[src/rtl/mul_pkg.sv]
// Shared definitions for the shift-and-add multiplier: FSM encoding,
// iteration count and operand/product widths.
package mul_pkg;
  localparam int OP_W   = 4;
  localparam int PROD_W = 8;

  localparam logic [2:0] ITER_CNT = 3'd4;

  typedef enum logic [1:0] {
    IDLE = 2'b00,
    RUN  = 2'b01,
    DONE = 2'b10
  } state_t;
endpackage

[src/rtl/parallel_adder_4bit.sv]
// 4-bit ripple-carry adder: sum/cout = a + b + cin, purely combinational.
module parallel_adder_4bit (
  input  logic [3:0] a,
  input  logic [3:0] b,
  input  logic       cin,
  output logic [3:0] sum,
  output logic       cout
);
  logic [4:0] w_c;

  assign w_c[0] = cin;

  for (genvar i = 0; i < 4; i++) begin : g_fa
    assign sum[i]   = a[i] ^ b[i] ^ w_c[i];
    assign w_c[i+1] = (a[i] & b[i]) | (w_c[i] & (a[i] ^ b[i]));
  end

  assign cout = w_c[4];
endmodule

[src/rtl/shift_add_multiplier_4bit.sv]
// Sequential 4x4 unsigned shift-and-add multiplier driving parallel_adder_4bit
// once per RUN cycle. Define MUL_ZERO_SKIP_EN to bypass RUN for zero operands.
module shift_add_multiplier_4bit
  import mul_pkg::*;
(
  input  logic              clk,
  input  logic              rst,
  input  logic              start,
  input  logic [OP_W-1:0]   a,
  input  logic [OP_W-1:0]   b,
  output logic              busy,
  output logic              done,
  output logic [PROD_W-1:0] product
);
  localparam logic [2:0] LAST_CNT = ITER_CNT - 3'd1;

  state_t              r_state;
  state_t              w_next_state;
  logic [OP_W-1:0]     r_m;
  logic [OP_W-1:0]     r_p_hi;
  logic [OP_W-1:0]     r_p_lo;
  logic [2:0]          r_cnt;
  logic [PROD_W-1:0]   r_product;

  logic [OP_W-1:0]     w_addend;
  logic [OP_W-1:0]     w_sum;
  logic                w_cout;
  logic [PROD_W-1:0]   w_shift;
  logic                w_last;

  assign w_addend = r_p_lo[0] ? r_m : '0;

  parallel_adder_4bit u_adder (
    .a    (r_p_hi),
    .b    (w_addend),
    .cin  (1'b0),
    .sum  (w_sum),
    .cout (w_cout)
  );

  // {cout, sum, P_lo} shifted right by one; the adder carry lands in P_hi[3]
  assign w_shift = {w_cout, w_sum, r_p_lo[OP_W-1:1]};
  assign w_last  = (r_cnt == LAST_CNT);

`ifdef MUL_ZERO_SKIP_EN
  logic w_zero;
  assign w_zero = (a == '0) || (b == '0);
`endif

  always_comb begin
    w_next_state = r_state;
    case (r_state)
      IDLE: begin
        if (start) begin
`ifdef MUL_ZERO_SKIP_EN
          w_next_state = w_zero ? DONE : RUN;
`else
          w_next_state = RUN;
`endif
        end
      end
      RUN:     if (w_last) w_next_state = DONE;
      DONE:    w_next_state = IDLE;
      default: w_next_state = IDLE;
    endcase
  end

  always_ff @(posedge clk) begin
    if (rst) begin
      r_state   <= IDLE;
      r_m       <= '0;
      r_p_hi    <= '0;
      r_p_lo    <= '0;
      r_cnt     <= '0;
      r_product <= '0;
    end else begin
      r_state <= w_next_state;
      case (r_state)
        IDLE: begin
          if (start) begin
            r_m    <= a;
            r_p_lo <= b;
            r_p_hi <= '0;
            r_cnt  <= '0;
`ifdef MUL_ZERO_SKIP_EN
            if (w_zero) r_product <= '0;
`endif
          end
        end
        RUN: begin
          {r_p_hi, r_p_lo} <= w_shift;
          r_cnt            <= r_cnt + 3'd1;
          if (w_last) r_product <= w_shift;
        end
        default: ;
      endcase
    end
  end

  assign busy    = (r_state != IDLE);
  assign done    = (r_state == DONE);
  assign product = r_product;
endmodule
[config.mk]
export PLATFORM = asap7
export DESIGN_NAME = shift_add_multiplier_4bit
export DESIGN_NICKNAME = d
export VERILOG_FILES = /design/src/rtl/mul_pkg.sv /design/src/rtl/parallel_adder_4bit.sv /design/src/rtl/shift_add_multiplier_4bit.sv
export SDC_FILE = /design/constraint.sdc
export NUM_CORES = 1
export LEC_CHECK = 0
export ABC_AREA = 1
export BUFFER_PORTS_ARGS = -buffer_cell BUFx3_ASAP7_75t_R
export CORE_MARGIN = 1.2
export CORE_UTILIZATION = 49
export CORNER = BC
export DETAILED_ROUTE_END_ITERATION = 8
export GPL_TIMING_DRIVEN = 1
export PLACE_DENSITY = 0.71
export SLEW_MARGIN = 20
export SYNTH_ARGS = -nofsm -noshare
export SYNTH_HDL_FRONTEND = slang
export SYNTH_SLANG_ARGS = --single-unit
[constraint.sdc]
# times in ps, capacitances in fF
create_clock -name clk -period 550 [get_ports clk]
set_clock_uncertainty 20 [all_clocks]
set_input_delay 82.5 -clock clk [delete_from_list [all_inputs] [get_ports clk]]
set_output_delay 82.5 -clock clk [all_outputs]
set_load 1 [all_outputs]
After elaboration in Yosys (flattened, before gate mapping)
Cells that the tools add are included.
Word-level totals
  bits in registers: 25
  bits of input ports: 11
  output and inout bits: 10
  word-level logic and storage cells: 46
Operators by class
  add/subtract/negate cells: 1
  eq/ne operators: 5
  mux-type cells: 10
  bitwise gates (word level): 17
  reductions and logical operators: 7
Operators with widths (number)
  $pmux W4 S2: 2
  $mux W4: 3
  $reduce_and A2 Y1: 4
  $and A1 B1 Y1: 7
  $xor A1 B1 Y1: 7
  $pmux W3 S2: 1
  $mux W2: 2
  $ne A2 B2 Y1 const B: 2
  $pmux W2 S2: 1
  $reduce_bool A2 Y1: 2
  $add A3 B1 Y3 const B: 1
  $eq A3 B2 Y1 const B: 1
  $mux W3: 1
  $or A1 B1 Y1: 3
  $eq A2 B1 Y1 const B: 1
  $eq A2 B2 Y1 const B: 1
  $logic_not A2 Y1: 1

Longest topological paths before layout
Gate-level depths: netlist of the first run.
  depth after elaboration: 9
  depth in mapped cells: 9
  depth with buffers taken out: 9

Hierarchy
From an unflattened synthesis of the first run, not the netlist that was laid out.
Unflattened totals
  cell total of the unflattened synthesis: 158
  area, all modules: 21.024 um^2
Modules (own cells, without submodules)
  shift_add_multiplier_4bit: instances 1, cells an instance 146, area an instance 19.625 um^2, sequential area each 7.290 um^2
  parallel_adder_4bit: instances 1, cells an instance 12, area an instance 1.400 um^2, sequential area each 0.000 um^2

Worst setup path before layout of the first run
OpenSTA, ideal clock, no wires.
  path kind: reg-to-reg
  from: register r_p_lo[0]
  to: register r_p_hi[2]
  setup time: 15.1 ps
  data arrival time: 206.7 ps
  required time: 514.9 ps
  slack: 308.2 ps
  stages on the path, launching flop included: 9
  buffers on the path: 0
  period minus slack after synthesis: 241.8 ps
  path through: DFFHQNx1 NOR2x1 AND2x2 FAx1 INVx1 FAx1 FAx1 AND3x1 OA21x2
Between the ends
  cells in the longest elaborated chain, start to end: 8
  elaborated cells on any way between the ends: 13
  classes of those cells: mux: 2; bitwise: 11
RTL lines
  start: declaration: line shift_add_multiplier_4bit.sv:21  | logic [OP_W-1:0] r_p_lo;
  start signal: assignment: line shift_add_multiplier_4bit.sv:91  | {r_p_hi, r_p_lo} <= w_shift;
  $mux W4 (*): line shift_add_multiplier_4bit.sv:31  | assign w_addend = r_p_lo[0] ? r_m : '0;
  $and A1 B1 Y1 / $xor A1 B1 Y1 (equally long branches): line parallel_adder_4bit.sv:15  | assign w_c[i+1] = (a[i] & b[i]) | (w_c[i] & (a[i] ^ b[i]));
  $and A1 B1 Y1: line parallel_adder_4bit.sv:15
  $or A1 B1 Y1: line parallel_adder_4bit.sv:15
  $and A1 B1 Y1: line parallel_adder_4bit.sv:15
  $or A1 B1 Y1: line parallel_adder_4bit.sv:15
  $xor A1 B1 Y1 (*): line parallel_adder_4bit.sv:14  | assign sum[i] = a[i] ^ b[i] ^ w_c[i];
  net u_adder.sum[3]: line parallel_adder_4bit.sv:6  | output logic [3:0] sum,
  $pmux W4 S2 (*): line shift_add_multiplier_4bit.sv:78  | case (r_state)
  end signal: assignment: line shift_add_multiplier_4bit.sv:91
  end: declaration: line shift_add_multiplier_4bit.sv:20  | logic [OP_W-1:0] r_p_hi;
Mark *: on every way through the listed nets, which the timed path passes. The rest lies on a longest branch.
A chain may end at the register's enable or synchronous reset.

Final worst setup path of the first run
  from: register r_p_lo[0]
  to: register r_product[6], in the netlist product[6]
Between the ends
  cells in the longest elaborated chain, start to end: 7
  elaborated cells on any way between the ends: 12
  classes of those cells: mux: 1; bitwise: 11
RTL lines
  $mux W4 (*): line shift_add_multiplier_4bit.sv:31
  $and A1 B1 Y1 / $xor A1 B1 Y1 (equally long branches): line parallel_adder_4bit.sv:15
  $and A1 B1 Y1: line parallel_adder_4bit.sv:15
  $or A1 B1 Y1: line parallel_adder_4bit.sv:15
  $and A1 B1 Y1: line parallel_adder_4bit.sv:15
  $or A1 B1 Y1: line parallel_adder_4bit.sv:15
  $xor A1 B1 Y1 (*): line parallel_adder_4bit.sv:14
  net u_adder.sum[3]: line parallel_adder_4bit.sv:6
  end signal: assignment: line shift_add_multiplier_4bit.sv:93  | if (w_last) r_product <= w_shift;
  end: declaration: line shift_add_multiplier_4bit.sv:23  | logic [PROD_W-1:0] r_product;
Marked as above.

==> impl_metrics.ini, run 1 <==
[placement]
buffer_ports.inserted = 20
gp_congestion = 0.4846
detailedPlacementHpwl_um = 229.6
dpl-instance-area_um2 = 21.86

[clock_network]
clock_tree.buffer_depth = 2
cts_buffers = 3
cts_tree = built
cts-resized-gates = 0
cts_hold_buf = 0
post-cts-setup-buffer-count = 0
cts_htree_levels = 1
root_buffer_cell = BUFx2_ASAP7_75t_R
cts_num_sinks = 25
clock_latency_late_sink_ps = 37
cts.reportedPaths.clkPinSlew_ps = 30

[detailed_routing]
drt_wl_cell_um = 1.358
totalWireLength_um = 296
via_total_after_detailed_routing = 1210
drcViolationCount = 0
post_drt_via_cell_ratio = 5.550
dr.first_iter.drc_count = 36
ant_nets = 0
first_pass_iteration_count_of_the_detailed_router = 2

[synthesis]
synth_seq_area_share_pct = 37.74
synthesis.area_um2 = 19.32
number_of_flip_flops_and_latches_in_the_synthesized_netlist = 25
synthesis.yosys.warnings = 1
synth_fp_nets = 168
post_synth_inst_count = 154
avg_cell_area_syn_um2 = 0.1254
yosysUniqueCellTypes = 22

[final_layout]
final_design_area_no_fill_um2 = 22.15
final.fill_count = 205
area_delta_synth_final_pct = 14.64
proportion_of_layout_cells_with_a_drive_suffix_above_1_pct = 25.86
final_net_count = 189
num_antenna_cells = 0

[worst_setup_path]
worstPathArrival_ps = 258
reg2reg_setup_slack_ps = 300
worst_r2r_startpoint = r_p_lo[0]
crit_path_start = r_p_lo[0]
timing.critical_path.required_ps = 558
setup.worst_path.start_class = register
critical_path_peak_fanout = 4
crit_type = reg -> reg
endpoint_kind = register

[floorplanning]
start_util_pct = 52.37
die_w_um = 8.678
die_height_um = 8.678
top_level_ports = 21
die_area_um2 = 75.31
core_area_um2 = 36.89
rows = 22

[global_route]
grt_max_degree = 17
grt_pass1_wl_um = 521
grt_use_total_pct = 5.254
grt_pass1_vias = 1254
globalRouteOverflowTotal = 0

[worst_hold_path]
min_path_type = reg -> reg
min_from = product[5]

[timing]
period_share_pct = 45.53
tns_ps = 0
final-setup-viol-count = 0
fmax_ghz = 3.993
finalHoldViolCount = 0
timing.max_slew.rel_slack_pct = 73.30
max_slew_violations = 0
layout_min_cycle_time_ps = 250.4
rsz0062_at_grt = no
slew_worst_pin_ps = 85.45
hold_slack_ps = 25.35

[flow_run]
drv_cap = 0

[pwr]
ir_drop_mv = 1.633
cellLeakagePower_nw = 12.73
power_density_nw_per_um2 = 5616

[run_status]
run_status = complete, no violations
where the power goes:
part | switching, mW | leakage (nW) | internal, mW | total (mW)
clock network | 0.0209 | 0.174 | 0.00980 | 0.0307
logic | 0.0130 | 8.48 | 0.00749 | 0.0205
registers | 0.00207 | 4.08 | 0.0712 | 0.0732
total | 0.0359 | 12.7 | 0.0884 | 0.124
cell type report:
type	instances	area, um2	share of cell area [%]
multi-input combinational	92	9.944	44.90
sequential	25	7.290	32.92
timing repair buffer	20	1.750	7.900
inverter	33	1.589	7.176
tap	44	1.283	5.793
clock buffer	4	0.2916	1.317
layout by cell type (no fill, tap or decap), drive strengths merged:
master / n
DFFHQN: 25
AOI21: 20
OA21: 12
XOR2: 1
NOR3: 1
AND2: 1
AO21: 1
AOI211: 1
NOR2: 19
AND3: 2
BUF: 24
NAND2: 18
INV: 33
FA: 3
OAI21: 13
layer usage:
layer  vias to the layer above  part of all wire (%)  global-route usage (%)  wire, um
M1                         509                     -                       -         -
M2                         646                    44                   11.94       129
M3                          42                    46                   10.04       136
M4                          13                   5.7                   1.502        17
M5                           0                   4.1                   2.178        12
M6                           0                     0                       0         0
M7                           -                     0                       0         0
synth_stat cells, drive strengths merged:
cell type / number / area, um2
AOI21: 20 / 2.333
OAI21: 13 / 1.516
FA: 3 / 0.6124
AND3: 2 / 0.1750
NOR2: 19 / 1.779
DFFHQN: 25 / 7.290
AO21: 1 / 0.08748
NOR3: 1 / 0.1604
NAND2: 18 / 1.633
OA21: 12 / 1.225
AOI211: 1 / 0.1750
BUF: 4 / 0.4957
INV: 33 / 1.589
AND2: 1 / 0.08748
XOR2: 1 / 0.1604
worst max-delay path, stage by stage (launching register included):
cell and delay (ps):
DFFHQNx1_ASAP7_75t_R 52, NOR2x1_ASAP7_75t_R 16, AND2x2_ASAP7_75t_R 20, FAx1_ASAP7_75t_R 14, INVx1_ASAP7_75t_R 14, FAx1_ASAP7_75t_R 27, FAx1_ASAP7_75t_R 34, AND3x1_ASAP7_75t_R 25
NAND2x1_ASAP7_75t_R 9, AOI21x1_ASAP7_75t_R 10
sequential cells by signal, indices dropped and copies added (netlist names):
| name | count |
|---|---|
| r_cnt | 3 |
| r_m | 4 |
| r_p_lo | 4 |
| product | 8 |
| r_state | 2 |
| r_p_hi | 4 |
worst paths after layout:
| check | cells after the start | end |
|---|---|---|
| setup / recovery | 9 | product[6] |
| hold / removal | 3 | product[5] |
| setup reg to reg | 9 | product[6] |
| hold reg to reg | 3 | product[5] |
logic make-up (layout without fill, tap and decap cells):
kind of cell / Yosys count / in the layout / synth area share [%]
AND/OR/NAND/NOR: 41 / 41 / 19.85
adder cells (fa/ha/maj): 3 / 3 / 3.170
AO/OA/AOI/OAI: 47 / 47 / 27.62
buffers and inverters: 37 / 57 / 10.79
XOR/XNOR: 1 / 1 / 0.8302
flip-flops: 25 / 25 / 37.74
through the flow:
stage	power, mW	setup slack (ps)	std cells	utilization (%)
final	0.1244	299.6	218	60.04
after global routing	0.1278	288.8	218	60.04
after CTS	0.1249	299.1	218	60.04
after detailed placement	0.09642	301.3	214	59.25
after global placement	0.09623	304.9	214	59.25
after floorplan	0.09365	308.2	154	-
(Power assumes the default switching activity.)
==> run 2, diff against run 1 <==
--- a/config.mk
+++ b/config.mk
@@ -12,7 +12,7 @@
 export CORNER = BC
 export DETAILED_ROUTE_END_ITERATION = 8
 export GPL_TIMING_DRIVEN = 1
-export PLACE_DENSITY = 0.71
+export PLACE_DENSITY = 0.74
 export SLEW_MARGIN = 20
 export SYNTH_ARGS = -nofsm -noshare
 export SYNTH_HDL_FRONTEND = slang
==> constraint.sdc (replaced) <==
# times in ps, capacitances in fF
create_clock -name clk -period 200 [get_ports clk]
set_clock_uncertainty 20 [all_clocks]
set_input_delay 30 -clock clk [delete_from_list [all_inputs] [get_ports clk]]
set_output_delay 30 -clock clk [all_outputs]
set_load 1 [all_outputs]
==> impl_metrics.ini, run 2 (synthesis results as in run 1) <==
[placement]
gp_congestion = 0.4737
detailedPlacementHpwl_um = 241.1
buffer_ports.inserted = 20
dpl-instance-area_um2 = 22.73
dp_cells = 224

[worst_setup_path]
worstPathArrival_ps = 238
endpoint_kind = register
crit_type = reg -> reg
worstPathCellList = NOR2x1, AND2x2, FAx1, INVx1, FAx1, FAx1, AND3x1, NAND2x1, AOI21x1
setup.worst_path.start_class = register
path_delay_family = adder cells
timing.critical_path.required_ps = 207
critical_path_peak_fanout = 3
critPathMostFrequentCell = FAx1_ASAP7_75t_R
critical-path-slowest-cell = DFFHQNx1_ASAP7_75t_R
worst-path-buf-inv = 1
critPathMaxStageDelay_ps = 49

[detailed_routing]
via_total_after_detailed_routing = 1331
totalWireLength_um = 318
dr.first_iter.drc_count = 20
post_drt_via_cell_ratio = 5.477
drcViolationCount = 0
drt_wl_cell_um = 1.309
ant_nets = 0
first_pass_iteration_count_of_the_detailed_router = 2

[floorplanning]
start_util_pct = 52.37
die_w_um = 8.678
top_level_ports = 21
core_area_um2 = 36.89
die_area_um2 = 75.31
die_height_um = 8.678
rows = 22

[clock_network]
cts_buffers = 3
cts-resized-gates = 0
cts.reportedPaths.clkPinSlew_ps = 31
root_buffer_cell = BUFx2_ASAP7_75t_R
cts_tree = built
cts_num_sinks = 25
clock_latency_late_sink_ps = 36
clock_tree.buffer_depth = 2
cts_htree_levels = 1

[timing]
hold_slack_ps = 4.110
layout_setup_ws_ps = -30.87
timing.max_slew.rel_slack_pct = 83.13
final-setup-viol-count = 6
finalHoldViolCount = 0
max_slew_violations = 0
rsz0062_at_grt = yes
fmax_ghz = 4.331
period_share_pct = 115.4
slew_worst_pin_ps = 53.99
tns_ps = -102.3
layout_min_cycle_time_ps = 230.9

[worst_hold_path]
min_path_type = in -> reg

[final_layout]
finalNonFillerCells = 243
mostFrequentLayoutCell = BUFx3_ASAP7_75t_R
num_antenna_cells = 0
final.fill_count = 209
final_net_count = 214
ff_latch_area_um2 = 7.290
finish.utilization_pct = 65.49
final_design_area_no_fill_um2 = 24.16
area_delta_synth_final_pct = 25.05
multi_input_area_um2 = 9.944
proportion_of_layout_cells_with_a_drive_suffix_above_1_pct = 35.18
largest_register_ffs = 8
final_cell_mix = BUFx3_ASAP7_75t_R (33), INVx1_ASAP7_75t_R (29), DFFHQNx1_ASAP7_75t_R (25), AOI21x1_ASAP7_75t_R (20)

[global_route]
grt_pass1_vias = 1301
grt_pass1_wl_um = 543
grt_use_total_pct = 5.458
globalRouteOverflowTotal = 0
grt_max_degree = 17

[run_status]
run_status = finished with violations
failed_checks = setup timing

[pwr]
cellLeakagePower_nw = 14.71
power_density_nw_per_um2 = 14610
ir_drop_mv = 4.593

[flow_run]
drv_cap = 0
## run 2: cell count changes in the layout (fill, tap and decap cells not counted)
| cell | previous run | this run |
|---|---|---|
| BUFx2_ASAP7_75t_R | 4 | 16 |
| BUFx3_ASAP7_75t_R | 20 | 33 |
## run 2: per-stage QoR
step | setup WS (ps) | power [mW]
final | -30.87 | 0.3529
after global routing | -43.35 | 0.3620
after CTS | -30.13 | 0.3532
after detailed placement | -31.89 | 0.2685
after global placement | -28.04 | 0.2677
after floorplan | -30.92 | 0.2576
## run 2: area by class of cell
| type | instances | area share (%) |
|---|---|---|
| timing repair buffer | 45 | 15.57 |
| tap | 44 | 5.311 |
| multi-input combinational | 92 | 41.16 |
| clock buffer | 4 | 1.207 |
| inverter | 33 | 6.578 |
| sequential | 25 | 30.17 |
## run 2: where the power goes
part | switching, mW | total (mW) | internal, mW
clock | 0.0574 | 0.0844 | 0.0270
sequential | 0.00537 | 0.201 | 0.196
combinational | 0.0388 | 0.0674 | 0.0286
total | 0.102 | 0.353 | 0.251
## run 2: routing by layer
| metal | global-route usage [%] | vias up | wire length, um | part of all wire [%] |
|---|---|---|---|---|
| M1 | - | 559 | - | - |
| M2 | 11.10 | 716 | 130 | 41 |
| M3 | 11.69 | 42 | 158 | 50 |
| M4 | 1.985 | 14 | 18 | 5.7 |
| M5 | 1.619 | 0 | 10 | 3.1 |
| M6 | 0 | 0 | 0 | 0 |
| M7 | 0 | - | 0 | 0 |
## run 2: tightest hold or removal path: stages
cell	delay [ps]
BUFx2_ASAP7_75t_R	10
BUFx3_ASAP7_75t_R	23
AOI21x1_ASAP7_75t_R	9
## run 2: final timing paths
kind	startpoint	endpoint	slack, ps	cells after the start
hold / removal	rst	r_cnt[2]	4	3
hold reg to reg	product[7]	product[7]	25	3
setup reg to reg	r_p_lo[0]	product[6]	-31	9
setup / recovery	r_p_lo[0]	product[6]	-31	9
## run 2: repair_timing
action / 4_1_cts / 5_1_grt
hold buffers: 12 / 0
setup buffers: 2 / 1
setup endpoints to repair: 6 / 6
pin swaps: 6 / 0
hold endpoints to repair: 18 / 0
==> run 3, diff against run 2 <==
--- a/config.mk
+++ b/config.mk
@@ -16,4 +16,6 @@
 export SLEW_MARGIN = 20
 export SYNTH_ARGS = -nofsm -noshare
 export SYNTH_HDL_FRONTEND = slang
+export SYNTH_HIERARCHICAL = 1
+export SYNTH_MINIMUM_KEEP_SIZE = 0
 export SYNTH_SLANG_ARGS = --single-unit
==> impl_metrics.ini, run 3 <==
[clock_network]
cts_num_sinks = 25
cts.reportedPaths.clkPinSlew_ps = 31
cts_tree = built
clock_tree.buffer_depth = 2
cts_buffers = 3
cts_htree_levels = 1
clock_latency_late_sink_ps = 37
root_buffer_cell = BUFx2_ASAP7_75t_R

[floorplanning]
rows = 23
core_area_um2 = 40.24
die_w_um = 8.950
start_util_pct = 52.25
die_area_um2 = 80.10
die_height_um = 8.950
top_level_ports = 21

[synthesis]
avg_cell_area_syn_um2 = 0.1331
synthesis.area_um2 = 21.02
synthesis.yosys.warnings = 33
share_of_the_synthesized_area_in_the_top_cell_type_pct = 34.67
synth_seq_area_share_pct = 34.67
synth_largest_area_cell = DFFHQNx1_ASAP7_75t_R
synth_top_flop_cell = DFFHQNx1_ASAP7_75t_R
netlist_top_cells_area = DFFHQNx1_ASAP7_75t_R (35%), OAI21x1_ASAP7_75t_R (9.4%), NOR2x1_ASAP7_75t_R (8.7%)
post_synth_inst_count = 158
number_of_flip_flops_and_latches_in_the_synthesized_netlist = 25
most_numerous_cell_types_in_the_synthesized_netlist = DFFHQNx1_ASAP7_75t_R (25), INVx1_ASAP7_75t_R (23), NOR2x1_ASAP7_75t_R (21)
post_synth_arst_share_pct = 0
yosysMostFrequentCell = DFFHQNx1_ASAP7_75t_R
synth_fp_nets = 173
yosysUniqueCellTypes = 25

[worst_hold_path]
timing.hold.worst_path_depth = 4
min_from = start
worst_hold_path_ep = r_m[0]
min_path_type = in -> reg

[global_route]
globalRouteOverflowTotal = 0
grt_use_total_pct = 5.297
grt_pass1_wl_um = 555
grt_pass1_vias = 1330
grt_max_degree = 18

[final_layout]
area_delta_synth_final_pct = 20.11
num_antenna_cells = 0
ff_latch_area_um2 = 7.319
finish.utilization_pct = 62.75
proportion_of_layout_cells_with_a_drive_suffix_above_1_pct = 36.04
largest_register_ffs = 8
multi_input_area_um2 = 10.94
final_cell_mix = BUFx3_ASAP7_75t_R (28), INVx1_ASAP7_75t_R (23), DFFHQNx1_ASAP7_75t_R (23), NOR2x1_ASAP7_75t_R (21), BUFx2_ASAP7_75t_R (19)
final_net_count = 213
mostFrequentLayoutCell = BUFx3_ASAP7_75t_R
final.fill_count = 207
finalNonFillerCells = 243

[detailed_routing]
ant_nets = 0
totalWireLength_um = 310
dr.first_iter.drc_count = 21
wl_m3_um = 146
wl_m4_um = 20
m2_length_um = 128
first_pass_iteration_count_of_the_detailed_router = 2
via_total_after_detailed_routing = 1317
drcViolationCount = 0
drt_wl_cell_um = 1.276
post_drt_via_cell_ratio = 5.420

[worst_setup_path]
worstPathCellList = NOR2x1, FAx1, INVx3, FAx1, INVx3, FAx1, INVx3, FAx1, BUFx3, INVx3, AOI22x1, NOR2x1
crit_type = reg -> reg
critical-path-slowest-cell = DFFHQNx1_ASAP7_75t_R
critical_path_peak_fanout = 2
r2r_end = r_p_hi[2]
critPathMaxStageDelay_ps = 45
timing.critical_path.required_ps = 210
worst_r2r_startpoint = r_m[0]
setup.worst_path.start_class = register
rr_worst_depth = 12
worstPathArrival_ps = 270
reg2reg_setup_slack_ps = -60
endpoint_kind = register

[pwr]
cellLeakagePower_nw = 15.18
ir_drop_mv = 4.576
power_density_nw_per_um2 = 14360

[placement]
detailedPlacementHpwl_um = 235.3
buffer_ports.inserted = 20
dp_cells = 224
dp_slack_ps = -60.18
gp_congestion = 0.4754

[timing]
final-setup-viol-count = 6
layout_min_cycle_time_ps = 259.6
layout_setup_ws_ps = -59.58
fmax_ghz = 3.852
max_slew_violations = 0
finalHoldViolCount = 0
rsz0062_at_grt = yes
timing.max_slew.rel_slack_pct = 75.67
period_share_pct = 129.8
slew_worst_pin_ps = 77.87
hold_slack_ps = 1.249

[run_status]
run_status = finished with violations
failed_checks = setup timing

[flow_run]
drv_cap = 0
run 3: cell families (layout without fill, tap and decap cells):
| group | count (synthesis) | after routing | synth area share [%] |
|---|---|---|---|
| AND/OR/NAND/NOR | 44 | 44 | 23.16 |
| AO/OA/AOI/OAI | 43 | 43 | 24.97 |
| buffers and inverters | 41 | 80 | 13.11 |
| flip-flops | 25 | 25 | 34.67 |
| adder cells (fa/ha/maj) | 4 | 4 | 3.883 |
| other | 1 | 1 | 0.2080 |
run 3: worst max path at each step:
stage | to | startpoint | cells past startpoint
6_report | r_p_hi[2] | r_m[0] | 12
5_1_grt | r_p_hi[2] | r_m[0] | 12
4_1_cts | r_p_hi[2] | r_m[0] | 12
3_5_place_dp | r_p_hi[2] | r_m[0] | 12
3_3_place_gp | r_p_hi[2] | r_p_lo[0] | 12
2_1_floorplan | r_p_hi[2] | r_p_lo[0] | 11
run 3: final cells by class:
type	instances	area share, %
clock buffer	4	1.155
sequential	25	28.98
timing repair buffer	43	14.03
inverter	33	7.044
tie	1	0.1732
tap	46	5.312
multi-input combinational	91	43.30
run 3: through the flow:
| stage | area [um2] | total power, mW | TNS, ps |
|---|---|---|---|
| floorplan | 21.04 | 0.2711 | -234.2 |
| global placement | 23.85 | 0.2795 | -205.9 |
| detailed placement | 23.85 | 0.2800 | -239.2 |
| CTS | 25.24 | 0.3645 | -226.9 |
| global route | 25.25 | 0.3741 | -297.5 |
| finish | 25.25 | 0.3627 | -223.7 |
run 3: power by group:
part           switching [mW]  internal [mW]  total, mW
Clock                  0.0570         0.0269     0.0840
Sequential            0.00645          0.196      0.202
Combinational          0.0452         0.0311     0.0763
run 3: critical path, delay by kind of cell, from the launching register on:
kind            cells  cell delay (ps)
compound gates      1                9
fa+ha+maj           4              105
buf+inv             5               49
flops               1               45
simple gates        2               23
run 3: routing by layer:
metal	GRT usage [%]	up-vias	part of all wire (%)
M5	2.118	0	4.8
M1	-	559	-
M7	0	-	0
M4	1.721	14	6.5
M3	10.48	39	47
M6	0	0	0
M2	11.49	705	41
run 3: repair_timing:
action / 4_1_cts / 5_1_grt
endpoints found under the hold margin: 18 / 0
setup buffers: 0 / 0
pin swaps: 1 / 1
hold buffers: 15 / 0
endpoints found under the setup margin: 6 / 10
gates resized for setup: 0 / 1
